[src/rtl/load_store_align.sv]
// Load/store alignment unit: turns CPU byte/half/word loads and stores into
// accesses async_memory supports, splitting misaligned ones into sequences.
module load_store_align #(
  parameter bit ALLOW_UNALIGNED = 1'b1
) (
  input  logic        clock,
  input  logic        reset,
  input  logic [31:0] cpu_addr,
  input  logic [31:0] cpu_wdata,
  input  logic [1:0]  cpu_size,
  input  logic        cpu_signed,
  input  logic        cpu_re,
  input  logic        cpu_we,
  output logic [31:0] cpu_rdata,
  output logic        stall,
  output logic        fault,
  output logic [31:0] mem_addr,
  output logic [31:0] mem_wdata,
  output logic [1:0]  mem_size,
  output logic        mem_we,
  output logic        mem_re,
  input  logic [31:0] mem_rdata
);

  localparam int unsigned AW = 32;
  localparam int unsigned DW = 32;

  typedef enum logic [1:0] {
    IDLE   = 2'd0,
    LD_HI  = 2'd1,
    ST_SEQ = 2'd2
  } state_e;

  state_e        state_q, state_d;
  logic [1:0]    k_q, k_d;
  logic [DW-1:0] lo_q, lo_d;

  logic [1:0]    off;
  logic [4:0]    shamt;
  logic [AW-1:0] base;
  logic [2:0]    nbytes;
  logic [1:0]    last_k;
  logic [1:0]    pass_size;
  logic          crossing;
  logic          st_misaligned;
  logic          is_st;
  logic          is_ld;

  // Truncate a right-justified load to its size and sign/zero extend it.
  function automatic logic [DW-1:0] extend_load(input logic [DW-1:0] raw,
                                                input logic [1:0]    size,
                                                input logic          sgn);
    logic [DW-1:0] res;
    case (size)
      2'd0:    res = {{24{sgn & raw[7]}}, raw[7:0]};
      2'd1:    res = {{16{sgn & raw[15]}}, raw[15:0]};
      default: res = raw;
    endcase
    return res;
  endfunction

  // Request decode: offset, size in bytes, and alignment classification.
  always_comb begin
    off       = cpu_addr[1:0];
    shamt     = {off, 3'b000};
    base      = {cpu_addr[31:2], 2'b00};
    case (cpu_size)
      2'd0:    nbytes = 3'd1;
      2'd1:    nbytes = 3'd2;
      default: nbytes = 3'd4;
    endcase
    pass_size     = (cpu_size == 2'd2) ? 2'd3 : cpu_size;
    last_k        = 2'(nbytes - 3'd1);
    crossing      = (3'(off) + nbytes) > 3'd4;
    st_misaligned = (cpu_size == 2'd1) ? off[0] : (cpu_size[1] && (off != 2'd0));
    is_st         = cpu_we;
    is_ld         = cpu_re & ~cpu_we;
  end

  // Next state and combinational memory/CPU side outputs.
  always_comb begin
    state_d   = state_q;
    k_d       = k_q;
    lo_d      = lo_q;
    mem_addr  = cpu_addr;
    mem_wdata = cpu_wdata;
    mem_size  = pass_size;
    mem_we    = 1'b0;
    mem_re    = 1'b0;
    stall     = 1'b0;
    fault     = 1'b0;
    cpu_rdata = '0;

    case (state_q)
      IDLE: begin
        if (is_st) begin
          if (!st_misaligned) begin
            mem_we = 1'b1;
          end else if (ALLOW_UNALIGNED) begin
            // First byte of a split store goes out directly from IDLE.
            mem_size  = 2'd0;
            mem_wdata = {24'h0, cpu_wdata[7:0]};
            mem_we    = 1'b1;
            stall     = 1'b1;
            k_d       = 2'd1;
            state_d   = ST_SEQ;
          end else begin
            fault = 1'b1;
          end
        end else if (is_ld) begin
          if (!crossing) begin
            mem_re    = 1'b1;
            cpu_rdata = extend_load(mem_rdata >> shamt, cpu_size, cpu_signed);
          end else if (ALLOW_UNALIGNED) begin
            // Fetch the low word now, the high word in LD_HI.
            mem_addr = base;
            mem_size = 2'd3;
            mem_re   = 1'b1;
            stall    = 1'b1;
            lo_d     = mem_rdata;
            state_d  = LD_HI;
          end else begin
            fault = 1'b1;
          end
        end
      end

      LD_HI: begin
        mem_addr  = base + 32'd4;
        mem_size  = 2'd3;
        mem_re    = 1'b1;
        cpu_rdata = extend_load(32'({mem_rdata, lo_q} >> shamt), cpu_size, cpu_signed);
        state_d   = IDLE;
      end

      ST_SEQ: begin
        mem_addr  = cpu_addr + AW'(k_q);
        mem_size  = 2'd0;
        mem_wdata = {24'h0, cpu_wdata[{k_q, 3'b000} +: 8]};
        mem_we    = 1'b1;
        stall     = (k_q != last_k);
        if (k_q == last_k) begin
          k_d     = 2'd0;
          state_d = IDLE;
        end else begin
          k_d = k_q + 2'd1;
        end
      end

      default: begin
        state_d = IDLE;
        k_d     = 2'd0;
      end
    endcase

    // Reset silences the memory and CPU handshakes without waiting for a clock.
    if (!reset) begin
      mem_we    = 1'b0;
      mem_re    = 1'b0;
      stall     = 1'b0;
      fault     = 1'b0;
      cpu_rdata = '0;
    end
  end

  // State, store byte counter and low-word capture registers.
  always_ff @(posedge clock or negedge reset) begin
    if (!reset) begin
      state_q <= IDLE;
      k_q     <= 2'd0;
      lo_q    <= '0;
    end else begin
      state_q <= state_d;
      k_q     <= k_d;
      lo_q    <= lo_d;
    end
  end

endmodule
[config.mk]
export PLATFORM = ihp-sg13g2
export DESIGN_NAME = load_store_align
export DESIGN_NICKNAME = d
export VERILOG_FILES = /design/src/rtl/load_store_align.sv
export SDC_FILE = /design/constraint.sdc
export NUM_CORES = 1
export LEC_CHECK = 0
export BUFFER_PORTS_ARGS = -buffer_cell sg13g2_buf_2
export CAP_MARGIN = 20
export CORE_MARGIN = 35
export CORE_UTILIZATION = 35
export CTS_CLUSTER_SIZE = 6
export DETAILED_ROUTE_END_ITERATION = 12
export GPL_TIMING_DRIVEN = 1
export PLACE_DENSITY = 0.71
export RECOVER_POWER = 100
export REMOVE_ABC_BUFFERS = 1
export SYNTH_ARGS = -nofsm -noshare
export SYNTH_HDL_FRONTEND = slang
export SYNTH_SLANG_ARGS = --single-unit
export TNS_END_PERCENT = 20
[constraint.sdc]
create_clock -name clock -period 1.45 [get_ports clock]
set_input_delay 0.145 -clock clock [delete_from_list [all_inputs] [get_ports clock]]
set_output_delay 0.145 -clock clock [all_outputs]
set_load 0.03 [all_outputs]
[ihp-sg13g2_excerpts/config.mk]
# From ihp-sg13g2/config.mk (excerpt)
# A value set with ?= is a default, which the design's own settings replace.
export DONT_USE_CELLS += \
sg13g2_lgcp_1 \
sg13g2_sighold \
sg13g2_slgcp_1 \
sg13g2_dfrbp_2
export IO_PLACER_V ?= Metal2
export IO_PLACER_H ?= Metal3
export MIN_ROUTING_LAYER    ?= Metal2
export MAX_ROUTING_LAYER    ?= Metal5
[ihp-sg13g2_excerpts/tech.lef]
# From ihp-sg13g2/lef/sg13g2_tech.lef (excerpt)
LAYER Metal2
  TYPE ROUTING ;
  DIRECTION VERTICAL ;
  PITCH 0.48 ;
  WIDTH 0.20 ;
END Metal2
LAYER Metal3
  TYPE ROUTING ;
  DIRECTION HORIZONTAL ;
  PITCH 0.42 ;
  WIDTH 0.20 ;
END Metal3
LAYER Metal4
  TYPE ROUTING ;
  DIRECTION VERTICAL ;
  PITCH 0.48 ;
  WIDTH 0.20 ;
END Metal4
LAYER Metal5
  TYPE ROUTING ;
  DIRECTION HORIZONTAL ;
  PITCH 0.42 ;
  WIDTH 0.20 ;
END Metal5
# From ihp-sg13g2/lef/sg13g2_stdcell.lef (excerpt)
SITE CoreSite
  CLASS CORE ;
  SIZE 0.48 BY 3.78 ;
END CoreSite
[ihp-sg13g2_excerpts/setRC.tcl]
# From ihp-sg13g2/setRC.tcl (excerpt)
# kohm/um and pF/um, for estimates until the routed wires are extracted.
set_layer_rc -layer Metal2 -resistance 2.53519E-03 -capacitance 1.69121E-04
set_layer_rc -layer Metal3 -resistance 1.54329E-03 -capacitance 1.82832E-04
set_layer_rc -layer Metal4 -resistance 6.31424E-04 -capacitance 1.66454E-04
set_layer_rc -layer Metal5 -resistance 6.84051E-04 -capacitance 8.57431E-05
set_wire_rc -signal -resistance 2.07259E-03 -capacitance 1.73072E-04
set_wire_rc -clock -resistance 2.48603E-03 -capacitance 1.44812E-04
[ihp-sg13g2_excerpts/cells.lib]
/* Parts of the Liberty data used for synthesis and timing (excerpt, values as in the source).
   Cells: for some kinds of gate, the type with the most instances after synthesis of run 1. It also
   covers part of the worst setup path after layout of run 1. Some of that path's arcs have their
   delay table, in full. Where several tables fit an arc's edges, the slowest sets its delay; tables
   that set no delay on this path are left out. Everything else is left out. */
/* ihp-sg13g2/lib/sg13g2_stdcell_typ_1p20V_25C.lib */
library (sg13g2_stdcell_typ_1p20V_25C) {
  delay_model : table_lookup;
  capacitive_load_unit (1,pf);
  leakage_power_unit : "1pW";
  time_unit : "1ns";
  voltage_unit : "1V";
  nom_temperature : 25;
  nom_voltage : 1.2;
  operating_conditions (sg13g2_stdcell_typ_1p20V_25C) {
    process : 1;
    temperature : 25;
    voltage : 1.2;
  }
  lu_table_template (TIMING_DELAY_7x7ds1) {
    variable_1 : input_net_transition;
    variable_2 : total_output_net_capacitance;
  }
  cell (sg13g2_a21oi_1) {
    area : 9.072;
    pin (Y) {
      direction : "output";
      function : "!((A1*A2)+B1)";
      timing () {
        related_pin : "B1";
        timing_sense : negative_unate;
        timing_type : combinational;
        when : "(A1 * !A2)";
        cell_fall (TIMING_DELAY_7x7ds1) {
          index_1 ("0.0186, 0.0966, 0.174, 0.3294, 0.6408, 1.263, 2.5074");
          index_2 ("0.001, 0.0234, 0.039, 0.0648, 0.108, 0.18, 0.3");
          values ( \
            "0.0222611, 0.0743531, 0.10908, 0.166455, 0.262454, 0.422416, 0.68893", \
            "0.0440485, 0.120523, 0.158282, 0.216673, 0.31273, 0.47274, 0.739557", \
            "0.0556424, 0.155019, 0.199287, 0.263072, 0.361697, 0.521813, 0.78804", \
            "0.0705636, 0.206756, 0.263456, 0.340963, 0.451861, 0.618426, 0.885465", \
            "0.0902977, 0.282609, 0.35997, 0.462048, 0.600134, 0.793414, 1.07854", \
            "0.11463, 0.387467, 0.498386, 0.638619, 0.826027, 1.07259, 1.41312", \
            "0.142128, 0.521548, 0.682962, 0.887897, 1.14802, 1.48885, 1.93339" \
          );
        }
      }
    }
    pin (A1) {
      direction : "input";
      capacitance : 0.00301392;
    }
    pin (A2) {
      direction : "input";
      capacitance : 0.00304949;
    }
    pin (B1) {
      direction : "input";
      capacitance : 0.00287829;
    }
  }
  cell (sg13g2_a22oi_1) {
    area : 10.8486;
    cell_leakage_power : 138.865;
    pin (Y) {
      direction : "output";
      function : "!((A1*A2)+(B1*B2))";
    }
    pin (A1) {
      direction : "input";
      capacitance : 0.00310361;
    }
    pin (A2) {
      direction : "input";
      capacitance : 0.00309569;
    }
    pin (B1) {
      direction : "input";
      capacitance : 0.00303787;
    }
    pin (B2) {
      direction : "input";
      capacitance : 0.00301539;
    }
  }
  cell (sg13g2_and2_1) {
    area : 9.072;
    cell_leakage_power : 137.61;
    pin (X) {
      direction : "output";
      function : "(A*B)";
    }
    pin (A) {
      direction : "input";
      capacitance : 0.00254256;
    }
    pin (B) {
      direction : "input";
      capacitance : 0.00253612;
    }
  }
  cell (sg13g2_buf_8) {
    area : 23.5872;
    pin (X) {
      direction : "output";
      function : "A";
      timing () {
        related_pin : "A";
        timing_sense : positive_unate;
        timing_type : combinational;
        cell_rise (TIMING_DELAY_7x7ds1) {
          index_1 ("0.0186, 0.0966, 0.174, 0.3294, 0.6408, 1.263, 2.5074");
          index_2 ("0.001, 0.1872, 0.312, 0.5184, 0.864, 1.44, 2.4");
          values ( \
            "0.0558704, 0.128711, 0.172578, 0.244419, 0.365035, 0.565099, 0.898737", \
            "0.0936785, 0.167695, 0.211413, 0.283443, 0.403843, 0.604508, 0.938082", \
            "0.118276, 0.194256, 0.23788, 0.309986, 0.430223, 0.630608, 0.964049", \
            "0.153844, 0.234287, 0.277558, 0.348997, 0.468887, 0.668695, 1.00243", \
            "0.202884, 0.292883, 0.335451, 0.406911, 0.526009, 0.725633, 1.05896", \
            "0.269509, 0.377137, 0.419155, 0.489546, 0.608051, 0.806617, 1.13888", \
            "0.359444, 0.487487, 0.536873, 0.606497, 0.725066, 0.923544, 1.25452" \
          );
        }
      }
    }
    pin (A) {
      direction : "input";
      capacitance : 0.00856578;
    }
  }
  cell (sg13g2_dfrbpq_1) {
    area : 48.9888;
    cell_leakage_power : 510.516;
    pin (Q) {
      direction : "output";
      function : "IQ";
    }
    pin (CLK) {
      direction : "input";
      capacitance : 0.00276968;
    }
    pin (D) {
      direction : "input";
      capacitance : 0.00141962;
    }
    pin (RESET_B) {
      direction : "input";
      capacitance : 0.00508666;
    }
    ff (IQ,IQN) {
      clear : "RESET_B'";
      clocked_on : "CLK";
      next_state : "D";
    }
  }
  cell (sg13g2_mux2_1) {
    area : 18.144;
    cell_leakage_power : 246.339;
    pin (X) {
      direction : "output";
      function : "(!S*A0)+(S*A1)";
    }
    pin (A0) {
      direction : "input";
      capacitance : 0.00278055;
    }
    pin (A1) {
      direction : "input";
      capacitance : 0.00288461;
    }
    pin (S) {
      direction : "input";
      capacitance : 0.00505031;
    }
  }
}
Word level (Yosys, flattened, before mapping). Index checks and enable logic that the tools add are counted.

Flip-flop bits (word level): 36. Bits of input ports: 103. Output and inout bits: 102.

Add/subtract/negate cells: 5. Magnitude comparators: 1. Equal/unequal tests: 12. Shift-type cells: 3. Muxes and demuxes: 45. Bitwise operators: 7. Reduce and logical (&&, ||, !) cells: 7.

Operator list (count): $pmux W32 S2 (4); $mux W32 (6); $pmux W32 S3 (1); $shr A64 B5 Y32 (1); $add A32 B2 Y32 (1); $add A32 B3 Y32 const B (1); $mux W2 (16); $shiftx A32 B6 Y8 (1); $shr A32 B5 Y32 (1); $pmux W2 S3 (2); $mux W1 (11); $ne A3 B3 Y1 const B (3); $reduce_and A4 Y1 (2); $ne A2 B2 Y1 const B (3); $pmux W1 S2 (3); $pmux W3 S2 (1); $and A1 B1 Y1 (5); $eq A2 B1 Y1 const B (2); $eq A2 B2 Y1 const B (2); $logic_not A2 Y1 (2); $pmux W2 S2 (1); $add A2 B3 Y3 (1); $gt A3 B3 Y1 const B (1); $reduce_and A3 Y1 (1); other kinds (7) (8).

Depth between registers and ports, before layout. Gate-level depths: netlist of run 1.

Word-level depth: 9. Gate-level depth with buffers: 8. Mapped depth without buffers: 5.

Worst setup path after synthesis of run 1. Ideal clock, no wire load.

Path type: register -> output. Start point: register state_q[0]. End point: output port mem_addr[24]. Arrival time: 1.270 ns. Slack: 0.035 ns. Cell stages (with the launch flop): 8. Cells stage by stage: dfrbpq_1 -> buf_8 -> nor2b_2 -> o21ai_1 -> buf_2 -> nor4_2 -> nand4_1 -> xnor2_1.

Cells in the longest elaborated chain, start to end: 2.

RTL lines: from (decl) (line 34) `state_e state_q, state_d;`; from (signal assigned) (line 173) `state_q <= state_d;`; $eq A2 B2 Y1 (tied with other cells) (line 94) `case (state_q)`; $pmux W32 S3 (*) (line 94); to (decl) (line 17) `output logic [31:0] mem_addr,`.

Every way passes the cells marked *; elsewhere a longest branch is shown, timed or not.

Final worst setup path of run 1.
Start point: input port cpu_addr[0]. End point: output port stall.

Cells in the longest elaborated chain, start to end: 7.

RTL lines: from (decl) (line 8) `input logic [31:0] cpu_addr,`; $add A2 B3 Y3 or $reduce_bool A2 Y1 (tied branches) (line 74, 75); $gt A3 B3 Y1 or $logic_and A1 B1 Y1 (tied branches) (line 74, 75); $mux W1, on equally long branches (line 111, 75); $mux W1, on equally long branches (line 110, 97); $mux W1 (*) (line 96) `if (is_st) begin`; $pmux W1 S2 (*) (line 94); $mux W1 (*) (line 157) `if (!reset) begin`; to (decl) (line 15) `output logic stall,`.

Marks and branches as above.

Cells and area after synthesis of run 1, for the excerpt's cell types.
Cells by type: mux2_1 (count 73, total area 1324.5 µm²); dfrbpq_1 (count 36, total area 1763.6 µm²); and2_1 (count 35, total area 317.5 µm²); a22oi_1 (count 34, total area 368.9 µm²); a21oi_1 (count 18, total area 163.3 µm²); buf_8 (count 3, total area 70.8 µm²); other types (28) (count 312, total area 3770.3 µm²); all cells (count 511, total area 7778.9 µm²).

Slew, load and delay along the final worst setup path of run 1. Extracted parasitics: loads include the wires, and delays are computed at the effective capacitance, not at the whole load.

Path type: input -> output. Input arrival: 0.1450 ns.

Arc by arc: buf_4 (arc A->X, edges rise->rise, wire delay to the input 0.0001 ns, slew at the input 0.0003 ns, fanout 4, output load 0.0310 pF, arc delay 0.0852 ns, arrival at the output 0.2303 ns); buf_8 (arc A->X, edges rise->rise, wire delay to the input 0.0008 ns, slew at the input 0.0454 ns, fanout 7, output load 0.0506 pF, arc delay 0.0879 ns, arrival at the output 0.3191 ns); buf_1 (arc A->X, edges rise->rise, wire delay to the input 0.0005 ns, slew at the input 0.0380 ns, fanout 3, output load 0.0150 pF, arc delay 0.0990 ns, arrival at the output 0.4185 ns); a21oi_1 (arc A1->Y, edges rise->fall, wire delay to the input 0.0001 ns, slew at the input 0.0691 ns, fanout 1, output load 0.0057 pF, arc delay 0.0801 ns, arrival at the output 0.4987 ns); o21ai_1 (arc A2->Y, edges fall->rise, wire delay to the input 0.0001 ns, slew at the input 0.0594 ns, fanout 4, output load 0.0218 pF, arc delay 0.2234 ns, arrival at the output 0.7222 ns); and3_1 (arc A->X, edges rise->rise, wire delay to the input 0.0002 ns, slew at the input 0.2438 ns, fanout 2, output load 0.0070 pF, arc delay 0.1812 ns, arrival at the output 0.9035 ns); buf_1 (arc A->X, edges rise->rise, wire delay to the input 0.0000 ns, slew at the input 0.0516 ns, fanout 7, output load 0.0443 pF, arc delay 0.1870 ns, arrival at the output 1.0905 ns); a21oi_1 (arc B1->Y, edges rise->fall, wire delay to the input 0.0007 ns, slew at the input 0.1853 ns, fanout 1, output load 0.0047 pF, arc delay 0.0735 ns, arrival at the output 1.1647 ns); nor2_1 (arc B->Y, edges fall->rise, wire delay to the input 0.0000 ns, slew at the input 0.0624 ns, fanout 1, output load 0.0052 pF, arc delay 0.0744 ns, arrival at the output 1.2392 ns); buf_2 (arc A->X, edges rise->rise, wire delay to the input 0.0001 ns, slew at the input 0.0682 ns, fanout 1, output load 0.0444 pF, arc delay 0.1458 ns, arrival at the output 1.3851 ns).

Arrival time: 1.3867 ns. Data required time: 1.3050 ns. Slack: -0.0817 ns.

==> results of run 1 <==
[where the power goes]
group	switching (mW)	total (mW)	internal, mW
sequential	0.272	2.28	2.01
clock	0.289	0.753	0.463
combinational	1.56	2.98	1.42
[flip-flops by register name, summed over array words and instances (netlist names)]
name	flops
state_q	2
lo_q	32
k_q	2
[repair_timing]
action                     in CTS  in global routing
setup buffers                  14                  5
setup endpoints to repair      52                 83
resized for setup              20                 48
pin swaps                      18                 13
[synthesized netlist by cell type]
library cell	count
o21ai_1	34
nor4_1	1
xor2_1	10
nor2_1	29
and2_1	35
a221oi_1	10
nand4_1	9
and4_1	4
nor3_2	2
nor3_1	3
nand2_1	29
mux2_1	73
buf_1	29
or4_1	1
nand3_1	30
dfrbpq_1	36
a21o_1	10
xnor2_1	22
nor2b_2	1
tielo	1
or2_1	1
nand2b_1	10
mux4_1	25
nand3b_1	8
buf_8	3
a21oi_1	18
a22oi_1	34
inv_1	14
nor2b_1	4
nor4_2	2
buf_2	13
or3_1	1
and3_1	6
buf_4	3
[how the worst max path moves through the flow]
stage,startpoint,endpoint,slack [ns],cells after the start
floorplan,state_q[1]$_DFFE_PN0P_,mem_addr[24],-0.53,5
global placement,cpu_addr[14],mem_addr[30],-0.009,8
detailed placement,cpu_addr[14],mem_addr[30],-0.03,8
CTS,k_q[0]$_DFFE_PN0P_,mem_addr[18],-0.06,8
global route,state_q[1]$_DFFE_PN0P_,mem_addr[19],-0.19,8
finish,cpu_addr[0],stall,-0.08,10
[per-stage QoR]
step                cells  total power [mW]  cell area (sq um)
floorplan             463             4.010               7337
global placement      770             5.102              10180
detailed placement    770             5.146              10180
CTS                   797             5.970              10590
global route          802             6.324              10790
finish                802             6.012              10790
[routing by layer]
metal / track usage [%] / wire length (microns) / up-vias
Metal1: - / - / 2521
Metal4: 0 / 416 / 0
Metal3: 12.69 / 13490 / 97
Metal2: 15.38 / 13160 / 2221
Metal5: 0 / 0 / -
[area by class of cell]
class                      instances  area (sq um)
sequential                        36          1769
inverter                          14         78.02
multi-input combinational        412          5514
timing repair buffer             326          3188
clock buffer                       9         212.3
tie                                1         7.258
fill                            1281         10580
clock inverter                     4         21.77
[logic make-up (layout without fill, tap and decap cells)]
group,Yosys count,in the layout
simple gates,176,176
compound gates,106,106
mux,98,98
buf+inv,62,353
flops,36,36
xor+xnor,32,32
other cells,1,1
==> qor.yml, run 1 <==
outcome:
  status: "finished, violations left"
  violations: "setup timing"
die:
  die_w_microns: 219.1
  io_pins: 205
  nWellTaps: 0
  initial_utilization_pct: 36.40
  die_area_sq_um: 48000
  core_sq_um: 21370
  die_h_microns: 219.1
  rows: 38
logic_synthesis:
  synth_mux_area_share_pct: 29.27
  syn_avg_cell_area_sq_um: 15.23
  synthCells: 511
  synth-seq-area-share_pct: 22.67
  ys_seq_elements: 36
  ys_warn_count: 1
  synth_top_area_cell: "dfrbpq_1"
  synth_top_area_share_pct: 22.67
  yosys.area_share.xor_xnor_pct: 5.971
  synth_area_sq_um: 7780
  synth_compound_area_share_pct: 14.30
  synth_comb_area_leader: "multiplexers"
  yosys.area_share.simple_pct: 21.02
  synth_area_leaders: "dfrbpq_1 23%, mux2_1 17%, mux4_1 12%, a22oi_1 4.7%, xnor2_1 4.1%"
  ys_types: 34
sta:
  fin_hold_ws_ns: 0.1885
  fin_crit_sh_pct: 105.6
  setup_viol: 35
  max_freq_ghz: 0.6529
  drv_fanout: 0
  setup-tns-final_ns: -0.7864
  worst_slew_pin_slew_ns: 0.3592
  rsz0062_at_grt: "true"
  period_needed_ns: 1.532
  hold_viol: 0
  clock-skew-final_ns: 0.003084
  fin_ws_ns: -0.08168
  slew_headroom_pct: 85.68
  slew_violations: 0
worst_setup_path:
  reg2reg_setup_slack_ns: 0.19
  path_class: "in2out"
  crit_slowest_cell: "o21ai_1"
  critPathCaptureType: "output port"
  critPathBufInv: 5
  path_cells: "buf_4 > buf_8 > buf_1 > a21oi_1 > o21ai_1 > and3_1 > buf_1 > a21oi_1 > nor2_1 > buf_2"
  path_delay_family: "buffers and inverters"
  cp.arrival_ns: 1.39
  cp-start-kind: "input pin"
  reg2reg_to: "lo_q[25]$_DFFE_PN0P_"
  required_ns: 1.31
  crit_path_max_incr_delay_ns: 0.22
  worst-path-max-fanout: 7
  rr_worst_depth: 7
  r2r_start: "state_q[0]$_DFFE_PN0P_"
routing:
  avgRoutedWirePerCell_microns: 33.74
  drtIter0Drc: 267
  vias: 4839
  ant_nets: 0
  dr.pass1.iters: 4
  vias_per_cell: 6.034
  routed_wl_mm: 27.06
  drc_errors: 0
pwr:
  peakVddDrop_mv: 8.351
  p_leak_nw: 733.3
  powerDensity_nw_per_um2: 557.1
min_path:
  hold_path.class: "in2reg"
  whs_path_depth: 2
  hp-start: "mem_rdata[4]"
  whs_endpoint: "lo_q[4]$_DFFE_PN0P_"
clock_tree:
  cts_hold_buf: 0
  htreeDepth: 3
  cts_buffer_depth: 2
  cts_buffers: 9
  clockRootBuffer: "buf_8"
  cts.clk_slew.worst_paths_ns: 0.03
  clock_latency_ns: 0.17
  cts_tree: "built"
  clock_sinks: 36
layout:
  layout.nets: 903
  layout_commonest_cell: "buf_2"
  final_cell_mix: "195 x buf_2, 84 x buf_1, 73 x mux2_1"
  area_growth_pct: 38.69
  antennaDiodeCount: 0
  fin_util_pct: 50.48
  layout-drive-gt1-share_pct: 33.29
place:
  place_ws_ns: -0.02822
  numPortBuffers: 203
  finalWeightedCongestion: 0.6048
  dp_hpwl_mm: 22.75
grt:
  antenna_found_initial: 0
  grt_pass1_vias: 4918
  grt_overflow: 0
  grt_util_all_layers_pct: 6.964
  grt_pass1_wl_mm: 37.58
  grt_max_degree: 9
flow_run:
  max_cap_violations: 0
Note: power is estimated with default switching activity, not from simulation.
==> run 2: changes to the inputs <==
- ABC_CLOCK_PERIOD_IN_PS: default -> 1450
- CORE_MARGIN: 35 -> 18
- SKIP_CTS_REPAIR_TIMING: default -> 1
==> run 2 against run 1 <==
  * Combinational power is 2% lower
  * Sequential share of layout area grew 0.42 points
  * Largest cell class unchanged
  * Power fell by 0.94%
  * The flow still finishes with violations (setup timing)
  * Clock skew up 0.00067 ns
  * Flip-flop and latch count unchanged
==> qor.yml, run 2 (synthesis results as in run 1) <==
outcome:
  status: "finished, violations left"
  violations: "setup timing"
sta:
  setup_viol: 29
  setup-tns-final_ns: -1.716
  hold_viol: 0
  clock-skew-final_ns: 0.003753
  max_freq_ghz: 0.6182
  fin_hold_ws_ns: 0.1907
  slew_headroom_pct: 90.22
  rsz0062_at_grt: "true"
  period_needed_ns: 1.618
  worst_slew_pin_slew_ns: 0.2453
  drv_fanout: 0
  fin_crit_sh_pct: 111.6
  fin_ws_ns: -0.1677
  slew_violations: 0
min_path:
  whs_path_depth: 2
  hp-start: "mem_rdata[19]"
  whs_endpoint: "lo_q[19]$_DFFE_PN0P_"
  hold_path.class: "in2reg"
layout:
  largestRegisters: "lo_q (32), k_q (2), state_q (2)"
  layout_commonest_cell: "buf_2"
  regMostFlops: "lo_q"
  layout-drive-gt1-share_pct: 34.38
  antennaDiodeCount: 0
  largest_register_ffs: 32
  final_cell_mix: "233 x buf_2, 73 x mux2_1, 70 x buf_1"
  area_growth_pct: 35.49
  layout.nets: 898
routing:
  route.metal3.wl_mm: 10.80
  ant_nets: 0
  metal4_length_microns: 715
  vias: 4900
  wl_metal2_mm: 11.78
  avgRoutedWirePerCell_microns: 29.23
  highest_layer: "Metal5"
  dr.pass1.iters: 4
  drtIter0Drc: 331
  drc_errors: 0
  vias_per_cell: 6.148
  routed_wl_mm: 23.30
die:
  initial_utilization_pct: 35.47
  nWellTaps: 0
  core_sq_um: 21940
  io_pins: 205
  die_h_microns: 185.1
  die_w_microns: 185.1
  rows: 39
  die_area_sq_um: 34260
grt:
  grt_pass1_vias: 5033
  grt_overflow: 0
  grt_util_all_layers_pct: 8.573
  antenna_found_initial: 0
  grt_max_degree: 9
  grt_pass1_wl_mm: 34.19
worst_setup_path:
  worst-path-max-fanout: 7
  rr_worst_depth: 6
  critPathCaptureType: "output port"
  required_ns: 1.31
  cpMostUsedCell: "buf_2"
  path_delay_family: "simple AND/OR/NAND/NOR gates"
  cp.arrival_ns: 1.47
  crit_path_max_incr_delay_ns: 0.22
  critPathBufInv: 3
  reg2reg_setup_slack_ns: 0.35
  reg2reg_to: "lo_q[14]$_DFFE_PN0P_"
  cp-start-kind: "flop"
  path_class: "reg2out"
  path_cells: "buf_1 > nor2b_2 > o21ai_1 > buf_2 > nor3_2 > nand4_1 > xnor2_1 > buf_2"
  crit_slowest_cell: "dfrbpq_2"
  r2r_start: "state_q[0]$_DFFE_PN0P_"
clock_tree:
  clock_latency_ns: 0.17
  clock_sinks: 36
  clockRootBuffer: "buf_8"
  htreeDepth: 3
  cts_tree: "built"
  cts_buffer_depth: 2
  cts.clk_slew.worst_paths_ns: 0.03
  cts_buffers: 9
place:
  dp_hpwl_mm: 19.07
  numPortBuffers: 203
  finalWeightedCongestion: 0.5335
pwr:
  p_leak_nw: 776.8
  peakVddDrop_mv: 8.444
  powerDensity_nw_per_um2: 564.9
flow_run:
  max_cap_violations: 0
-- run 2: cell count changes in the layout (fill, tap and decap cells not counted), sizes merged --
cell  before  now
buf      335  330
-- run 2: final cells by class --
type,instances,area (sq um)
clock buffers,9,212.3
tie cells,1,7.258
inverters,14,76.20
multi-input cells,412,5505
repair buffers,321,2947
flip-flops and latches,36,1773
clock inverters,4,21.77
fillers,1345,11390
-- run 2: how the worst max path moves through the flow --
stage | depth (start not counted) | from | endpoint
floorplan | 5 | state_q[1]$_DFFE_PN0P_ | mem_addr[24]
global placement | 8 | state_q[0]$_DFFE_PN0P_ | cpu_rdata[31]
detailed placement | 9 | cpu_addr[0] | lo_q[27]$_DFFE_PN0P_
CTS | 8 | state_q[0]$_DFFE_PN0P_ | cpu_rdata[31]
global route | 7 | state_q[1]$_DFFE_PN0P_ | mem_addr[9]
finish | 8 | state_q[1]$_DFFE_PN0P_ | mem_addr[9]
-- run 2: metrics by stage --
stage | cell area (sq um) | utilization (%) | power (mW) | std cells | worst slack (ns)
CTS | 10310 | 47.00 | 5.849 | 783 | -0.1894
finish | 10540 | 48.06 | 5.955 | 797 | -0.1677
floorplan | 7337 | - | 4.010 | 463 | -0.5312
global route | 10540 | 48.06 | 6.268 | 797 | -0.2779
global placement | 10080 | 45.93 | 5.041 | 770 | 0.02117
detailed placement | 10080 | 45.93 | 5.080 | 770 | -0.02821
-- run 2: power breakdown --
| group | switching (mW) | internal [mW] |
|---|---|---|
| registers | 0.274 | 2.01 |
| logic | 1.52 | 1.39 |
| clock network | 0.287 | 0.463 |
-- run 2: layer usage --
metal | vias up | global-route usage, %
Metal1 | 2498 | -
Metal4 | 8 | 0.1313
Metal3 | 128 | 14.06
Metal5 | - | 0
Metal2 | 2266 | 20.82
==> run 3: changes to the inputs <==
- REMOVE_ABC_BUFFERS: 1 -> default
==> run 3 against run 2 <==
  * The run still ends with setup timing unresolved
  * Worst hold slack about the same
  * Global-route usage decreased by 0.15 points
  * Wire length decreased by 1.2%
  * Critical endpoint is now cpu_rdata[19]
  * Largest power group unchanged
  * Highest routed layer is now Metal4
==> qor.yml, run 3 (synthesis results as in run 1) <==
clock_tree:
  cts.clk_slew.worst_paths_ns: 0.03
  clock_latency_ns: 0.17
  clockRootBuffer: "buf_8"
  htreeDepth: 3
  cts_tree: "built"
  cts_buffer_depth: 2
  cts_buffers: 9
  clock_sinks: 36
routing:
  ant_nets: 0
  vias_per_cell: 6.101
  avgRoutedWirePerCell_microns: 28.80
  drtIter0Drc: 246
  vias: 4875
  drc_errors: 0
  dr.pass1.iters: 4
  routed_wl_mm: 23.01
worst_setup_path:
  critPathCaptureType: "output port"
  worst-path-max-fanout: 8
  crit_path_max_incr_delay_ns: 0.20
  rr_worst_depth: 7
  reg2reg_setup_slack_ns: 0.21
  path_class: "reg2out"
  reg2reg_to: "lo_q[28]$_DFFE_PN0P_"
  path_delay_family: "simple AND/OR/NAND/NOR gates"
  cp-start-kind: "flop"
  cp.arrival_ns: 1.38
  path_cells: "buf_8 > nor2_2 > nand3_1 > nor4_2 > buf_2 > buf_8 > a22oi_1 > nand3_1 > buf_2"
  required_ns: 1.31
  crit_slowest_cell: "dfrbpq_2"
  r2r_start: "state_q[1]$_DFFE_PN0P_"
  critPathBufInv: 4
grt:
  grt_pass1_wl_mm: 33.48
  grt_overflow: 0
  grt_pass1_vias: 4884
  antenna_found_initial: 0
  grt_util_all_layers_pct: 8.426
  grt_max_degree: 9
place:
  finalWeightedCongestion: 0.5080
  dp_hpwl_mm: 19.27
  dpl_cell_area_sq_um: 10160
  numPortBuffers: 203
pwr:
  peakVddDrop_mv: 14.03
  powerDensity_nw_per_um2: 563.2
  p_leak_nw: 777.5
sta:
  fin_ws_ns: -0.07916
  slew_headroom_pct: 90.87
  rsz0062_at_grt: "true"
  clock-skew-final_ns: 0.004855
  drv_fanout: 0
  hold_viol: 0
  fin_crit_sh_pct: 105.5
  worst_slew_pin_slew_ns: 0.2290
  fin_hold_ws_ns: 0.1906
  period_needed_ns: 1.529
  slew_violations: 0
  max_freq_ghz: 0.6540
  setup_viol: 30
layout:
  largest_register_ffs: 32
  final_cell_mix: "224 x buf_2, 81 x buf_1, 73 x mux2_1"
  regMostFlops: "lo_q"
  fillCellCount: 1345
  layout.nets: 900
  largestRegisters: "lo_q (32), k_q (2), state_q (2)"
  layout-drive-gt1-share_pct: 33.29
  design_area_sq_um: 10570
  area_growth_pct: 35.87
  antennaDiodeCount: 0
  layout_commonest_cell: "buf_2"
die:
  core_sq_um: 21940
  die_h_microns: 185.1
  nWellTaps: 0
  io_pins: 205
  initial_utilization_pct: 35.47
  rows: 39
  die_area_sq_um: 34260
  die_w_microns: 185.1
flow_run:
  max_cap_violations: 0
min_path:
  hold_path.class: "in2reg"
  hp-start: "mem_rdata[2]"
  whs_path_depth: 2
  whs_endpoint: "lo_q[2]$_DFFE_PN0P_"
logic_synthesis:
  synthesis.nets: 614
outcome:
  status: "finished, violations left"
  violations: "setup timing"
==> run 3: changes by cell type in the layout (fill, tap and decap cells not counted), sizes merged <==
cell	previous run	this run
buf	330	332
==> run 3: how the worst max path moves through the flow <==
stage,start,to,slack (ns),depth (start not counted)
after global placement,cpu_addr[0],cpu_rdata[25],0.01,9
final,state_q[1]$_DFFE_PN0P_,cpu_rdata[19],-0.08,9
after global routing,state_q[1]$_DFFE_PN0P_,mem_addr[30],-0.19,8
after detailed placement,cpu_addr[14],mem_addr[24],0.007,8
after CTS,state_q[1]$_DFFE_PN0P_,cpu_rdata[13],-0.15,6
after floorplan,state_q[0]$_DFFE_PN0P_,mem_addr[24],0.03,7
==> run 3: report_power, final <==
part	internal [mW]	total (mW)	switching, mW
Sequential	2.01	2.27	0.258
Combinational	1.39	2.93	1.55
Clock	0.463	0.752	0.288
Total	3.86	5.95	2.09
==> run 3: area by class of cell <==
cell class / instances / area (sq um) / area share, %
Clock buffer: 9 / 212.3 / 2.008
Multi-Input combinational cell: 412 / 5519 / 52.21
Timing Repair Buffer: 323 / 2963 / 28.03
Clock inverter: 4 / 21.77 / 0.2060
Tie cell: 1 / 7.258 / 0.06866
Sequential cell: 36 / 1771 / 16.75
Inverter: 14 / 76.20 / 0.7209
==> run 3: worst reg2reg max path, delay by kind of cell, from the launching register on <==
| family | cells | stage delay, ns |
|---|---|---|
| buffers and inverters | 4 | 0.57 |
| DFF | 1 | 0.20 |
| and+or+nand+nor | 2 | 0.19 |
| muxes | 1 | 0.17 |
==> run 3: through the flow <==
step	std cells	setup slack [ns]	power, mW	TNS, ns	util [%]
finish	799	-0.07916	5.954	-1.056	48.19
global route	799	-0.1880	6.269	-7.310	48.19
CTS	784	-0.1461	5.861	-4.566	47.39
detailed placement	771	0.006677	5.093	0	46.32
global placement	771	0.01386	5.053	0	46.32
floorplan	511	0.03467	4.138	0	-
==> run 3: routing by layer <==
metal | up-vias | routed length, microns | global-route usage, %
Metal1 | 2505 | - | -
Metal2 | 2253 | 12030 | 20.81
Metal3 | 117 | 10250 | 13.58
Metal4 | 0 | 729 | 0.09191
Metal5 | - | 0 | 0
